==> config.mk <==
export PLATFORM = asap7
export DESIGN_NAME = fifo_wr_sched
export DESIGN_NICKNAME = d
export VERILOG_FILES = /design/src/rtl/fifo_wr_sched_pkg.sv /design/src/rtl/fifo_wr_sched_rr_arb2.sv /design/src/rtl/fifo_wr_sched.sv
export SDC_FILE = /design/constraint.sdc
export NUM_CORES = 1
export LEC_CHECK = 0
export ABC_CLOCK_PERIOD_IN_PS = 710
export BUFFER_PORTS_ARGS = -buffer_cell BUFx2_ASAP7_75t_R
export CORE_UTILIZATION = 32
export CORNER = WC
export DETAILED_ROUTE_END_ITERATION = 16
export GPL_TIMING_DRIVEN = 0
export PLACE_DENSITY = 0.62
export SLEW_MARGIN = 15
export SYNTH_ARGS = -nofsm -noshare
export SYNTH_HDL_FRONTEND = slang
export SYNTH_SLANG_ARGS = --single-unit
==> constraint.sdc <==
# times in ps, capacitances in fF
create_clock -name wclk -period 710 [get_ports wclk]
set_clock_uncertainty 5 [all_clocks]
set_input_delay 142 -clock wclk [delete_from_list [all_inputs] [get_ports wclk]]
set_output_delay 142 -clock wclk [all_outputs]
set_load 10 [all_outputs]
==> src/rtl/fifo_wr_sched_pkg.sv <==
// Shared encodings for the FIFO write-side scheduler.
// Latency: n/a (types and constants only).
// Backpressure: n/a.
package fifo_wr_sched_pkg;

    typedef enum logic [1:0] {
        IDLE        = 2'd0,
        SEND_REG    = 2'd1,
        SEND_ALU_LO = 2'd2,
        SEND_ALU_HI = 2'd3
    } state_t;

    localparam logic [1:0] GNT_NONE = 2'b00;
    localparam logic [1:0] GNT_REG  = 2'b01;
    localparam logic [1:0] GNT_ALU  = 2'b10;

    // Encoding of the remembered previous winner.
    localparam logic LAST_REG = 1'b0;
    localparam logic LAST_ALU = 1'b1;

endpackage

==> src/rtl/fifo_wr_sched_rr_arb2.sv <==
// Two-requester round-robin arbiter; bit0 = REG, bit1 = ALU.
// Latency: purely combinational, no state held here.
// Backpressure: en low suppresses every grant.
module rr_arb2
    import fifo_wr_sched_pkg::*;
(
    input  logic [1:0] req,
    input  logic       last_grant,
    input  logic       en,
    output logic [1:0] gnt
);

    // A single requester wins outright; on a tie the one that did not win last time goes.
    always_comb begin
        gnt = GNT_NONE;
        if (en) begin
            case (req)
                2'b01:   gnt = GNT_REG;
                2'b10:   gnt = GNT_ALU;
                2'b11:   gnt = (last_grant == LAST_ALU) ? GNT_REG : GNT_ALU;
                default: gnt = GNT_NONE;
            endcase
        end
    end

endmodule

==> src/rtl/fifo_wr_sched.sv <==
// Shares the async FIFO write port between REG readback (1 byte) and ALU results (2 bytes, low first).
// Latency: accept in cycle N, first beat written in N+1, ALU high beat in N+2.
// Backpressure: wfull stalls the current beat with winc low and wr_data held; no new accept until done.
module fifo_wr_sched
    import fifo_wr_sched_pkg::*;
#(
    parameter int DW    = 8,
    parameter int CNT_W = 16
) (
    input  logic              wclk,
    input  logic              wrst_n,
    input  logic              reg_valid,
    input  logic [DW-1:0]     reg_data,
    output logic              reg_ready,
    input  logic              alu_valid,
    input  logic [2*DW-1:0]   alu_data,
    output logic              alu_ready,
    input  logic              wfull,
    output logic              winc,
    output logic [DW-1:0]     wr_data,
    output logic              busy,
    output logic [1:0]        grant,
    output logic [CNT_W-1:0]  push_cnt
);

    state_t            state;
    state_t            state_nxt;
    logic [2*DW-1:0]   hold;
    logic              last_grant;
    logic [1:0]        arb_gnt;
    logic              accept_reg;
    logic              accept_alu;

    // Arbitration only runs in IDLE and is forced off while reset is asserted.
    rr_arb2 u_arb (
        .req        ({alu_valid, reg_valid}),
        .last_grant (last_grant),
        .en         (wrst_n && (state == IDLE)),
        .gnt        (arb_gnt)
    );

    assign reg_ready  = arb_gnt[0];
    assign alu_ready  = arb_gnt[1];
    assign accept_reg = reg_valid && reg_ready;
    assign accept_alu = alu_valid && alu_ready;
    assign busy       = wrst_n && (state != IDLE);

    // Next state plus the write-port outputs; a beat retires only when wfull is low.
    always_comb begin
        state_nxt = state;
        winc      = 1'b0;
        wr_data   = '0;
        grant     = GNT_NONE;
        case (state)
            IDLE: begin
                grant = arb_gnt;
                if (accept_reg)      state_nxt = SEND_REG;
                else if (accept_alu) state_nxt = SEND_ALU_LO;
            end
            SEND_REG: begin
                grant   = GNT_REG;
                wr_data = hold[DW-1:0];
                winc    = !wfull;
                if (!wfull) state_nxt = IDLE;
            end
            SEND_ALU_LO: begin
                grant   = GNT_ALU;
                wr_data = hold[DW-1:0];
                winc    = !wfull;
                if (!wfull) state_nxt = SEND_ALU_HI;
            end
            SEND_ALU_HI: begin
                grant   = GNT_ALU;
                wr_data = hold[2*DW-1:DW];
                winc    = !wfull;
                if (!wfull) state_nxt = IDLE;
            end
            default: state_nxt = IDLE;
        endcase
        // Reset must kill the write strobe immediately, not at the next edge.
        if (!wrst_n) begin
            winc    = 1'b0;
            wr_data = '0;
            grant   = GNT_NONE;
        end
    end

    // State register, holding register and round-robin history.
    always_ff @(posedge wclk or negedge wrst_n) begin
        if (!wrst_n) begin
            state      <= IDLE;
            hold       <= '0;
            last_grant <= LAST_ALU;
        end else begin
            state <= state_nxt;
            if (accept_reg) begin
                hold       <= {{DW{1'b0}}, reg_data};
                last_grant <= LAST_REG;
            end else if (accept_alu) begin
                hold       <= alu_data;
                last_grant <= LAST_ALU;
            end
        end
    end

    // Count every byte actually pushed into the FIFO; wraps naturally.
    always_ff @(posedge wclk or negedge wrst_n) begin
        if (!wrst_n) begin
            push_cnt <= '0;
        end else if (winc) begin
            push_cnt <= push_cnt + {{(CNT_W-1){1'b0}}, 1'b1};
        end
    end

endmodule

==> impl_metrics.yaml <==
clocking:
  htree_levels: 2
  cts_tree: "done"
  worstSkewPairLatency_ps: 77
  post_cts_resized: 1
  clk_transition_reported_paths_ps: 50
  root_buffer: "BUFx2"
  cts_setup_buffers: 0
  clk_path_buf_depth: 2
  cts_sinks: 35
  cts_hold_buf: 0
  numCtsBuffers: 5
sta:
  slew_viol_final: 0
  slew_headroom: 0.507
  rsz0062_at_grt: "no"
  final.setup.tns_ps: 0
  min_period_ps: 685
  timing.final.ws_setup_ps: 24.7
  finalHoldViolCount: 0
  max_freq_ghz: 1.46
  finalSetupViolCount: 0
  finalCritPeriodShare: 0.965
  worstMarginPinSlew_ps: 158
drt:
  first_iter_violations: 34
  drc: 0
  avgViaCountPerCell: 5.72
  ant_nets: 0
  drt_wl_total_um: 598
  vias: 2086
  first_pass_iters: 3
  wl_per_cell_um: 1.64
cells_and_area:
  fin_nets: 325
  regArea_um2: 13.3
  fillers: 467
  diodes: 0
  layout-drive-gt1-share: 0.431
  multiInputGateArea_um2: 13.3
  syn_to_final_growth_pct: 29.5
setup_path:
  required_ps: 563
  worstSetupPathType: "input port to output pin"
  worstRegToRegCells: 5
  cp.arrival_ps: 538
  cp-start-kind: "input port"
  cp_max_fo: 41
  rrSetupSlack_ps: 259
  r2r_start: "push_cnt[0]"
  worst_setup_path_end_kind: "output pin"
  r2r-end: "push_cnt[15]"
placement:
  dp_hpwl_um: 452
  portBuffers: 58
  pre_cts_slack_ps: -35.6
  gp_congestion: 0.518
outcome:
  outcome: "completed"
grt:
  grt_usage: 0.0559
  grt_max_degree: 42
  grt_pass1_wl_um: 965
  grt-ovfl-total: 0
  grt_pass1_vias: 2094
yosys:
  seq_area_frac_synth: 0.459
  syn_area_um2: 28.9
  synth-seq-cells: 35
  yosysWarnings: 1
  synthCells: 197
  synth_top_area_cell: "DFFASRHQNx1"
  ys_types: 29
  synth_most_common_cell: "DFFASRHQNx1"
  yosys-top-cells-area: "DFFASRHQNx1, AND2x2, AO21x1"
  synth_flop_cell: "DFFASRHQNx1"
  synth_common_cells: "DFFASRHQNx1, INVx1, AND2x2"
  syn_avg_cell_area_um2: 0.147
  async_reset_ff_frac: 1.00
  yosys.area.top_type_share: 0.459
job:
  drv_cap: 0
floorplan:
  dieWidth_um: 11.5
  start_util: 0.333
  die_h_um: 11.5
  fp.coreArea_um2: 86.8
  die_area_um2: 132
  rows: 34
  ios: 59
power_and_ir_drop:
  pwr_density_cell_nw_per_um2: 7280
  ir_worst_vdd_uv: 2400
  cellLeakagePower_nw: 350
worst_hold_path:
  hold_path.class: "input port to asynchronous set/reset pin"
layer usage:
layer | wire, um | GRT usage
M2 | 240 | 0.128
M7 | 0 | 0
M3 | 267 | 0.0969
M6 | 0 | 0
M5 | 51 | 0.0352
M4 | 39 | 0.0179
area by class of cell:
class / count / share of cell area
buffer: 12 / 0.0257
clock buffer: 8 / 0.0210
inverter: 31 / 0.0366
multi-input combinational: 118 / 0.354
sequential: 35 / 0.355
tap: 68 / 0.0530
tie: 35 / 0.0409
timing repair buffer: 58 / 0.114
worst max-delay path by stage:
| stage | start | endpoint | slack (ps) | cells after the start |
|---|---|---|---|---|
| floorplan | alu_valid | grant[1] | 137 | 5 |
| CTS | wrst_n | grant[1] | 10 | 7 |
| global placement | wrst_n | grant[1] | -34 | 7 |
| global route | wrst_n | grant[1] | 5 | 7 |
| finish | wrst_n | grant[1] | 25 | 7 |
| detailed placement | wrst_n | grant[1] | -36 | 7 |
cell families after synthesis:
| logic type | after synthesis | share of synthesized area |
|---|---|---|
| compound gates | 48 | 0.196 |
| xor+xnor | 14 | 0.0802 |
| buf+inv | 43 | 0.0807 |
| flops | 35 | 0.459 |
| other cells | 1 | 0.00151 |
| simple gates | 56 | 0.182 |
registers in the layout, indices dropped and copies added (netlist names):
signal      flops
last_grant      1
state           2
push_cnt       16
hold           16
power by group:
group          total, mW  internal, mW  switching, mW
sequential        0.0843        0.0674         0.0168
clock             0.0290        0.0141         0.0149
combinational      0.159        0.0646         0.0944
stage by stage:
step	power, mW	std cells	hold WS, ps	cell area [um^2]	utilization
3_5_place_dp	0.245	357	97.8	36.6	0.422
4_1_cts	0.274	365	78.2	37.4	0.431
6_report	0.272	365	76.3	37.4	0.431
3_3_place_gp	0.244	357	95.4	36.6	0.422
5_1_grt	0.283	365	72.9	37.4	0.431
2_1_floorplan	0.218	231	94.0	30.4	-
layout by cell type, fill, tap and decap left out:
cell type,instances
OR2x2,2
AO32x1,1
BUFx4,1
BUFx6f,1
OR2x4,1
OR5x1,3
OR4x1,3
AO21x1,17
AO22x1,8
BUFx8,2
OA22x2,9
TIEHIx1,35
OR4x2,4
BUFx2,73
XNOR2x2,9
AND3x1,1
AND2x2,19
OA211x2,1
AND4x1,3
BUFx3,1
XNOR2x1,5
DFFASRHQNx1,35
OAI21x1,1
OR5x2,1
NOR2x1,12
INVx1,30
OR3x1,3
INVx2,1
NAND2x1,4
OA21x2,3
OAI22x1,8
critical path, cell delays in order:
cell and delay [ps]:
BUFx4 81, AND4x1 70, OA21x2 35, BUFx2 46, BUFx2 55, OA21x2 39, BUFx2 57
No activity file was read; power rests on OpenSTA's default activity.
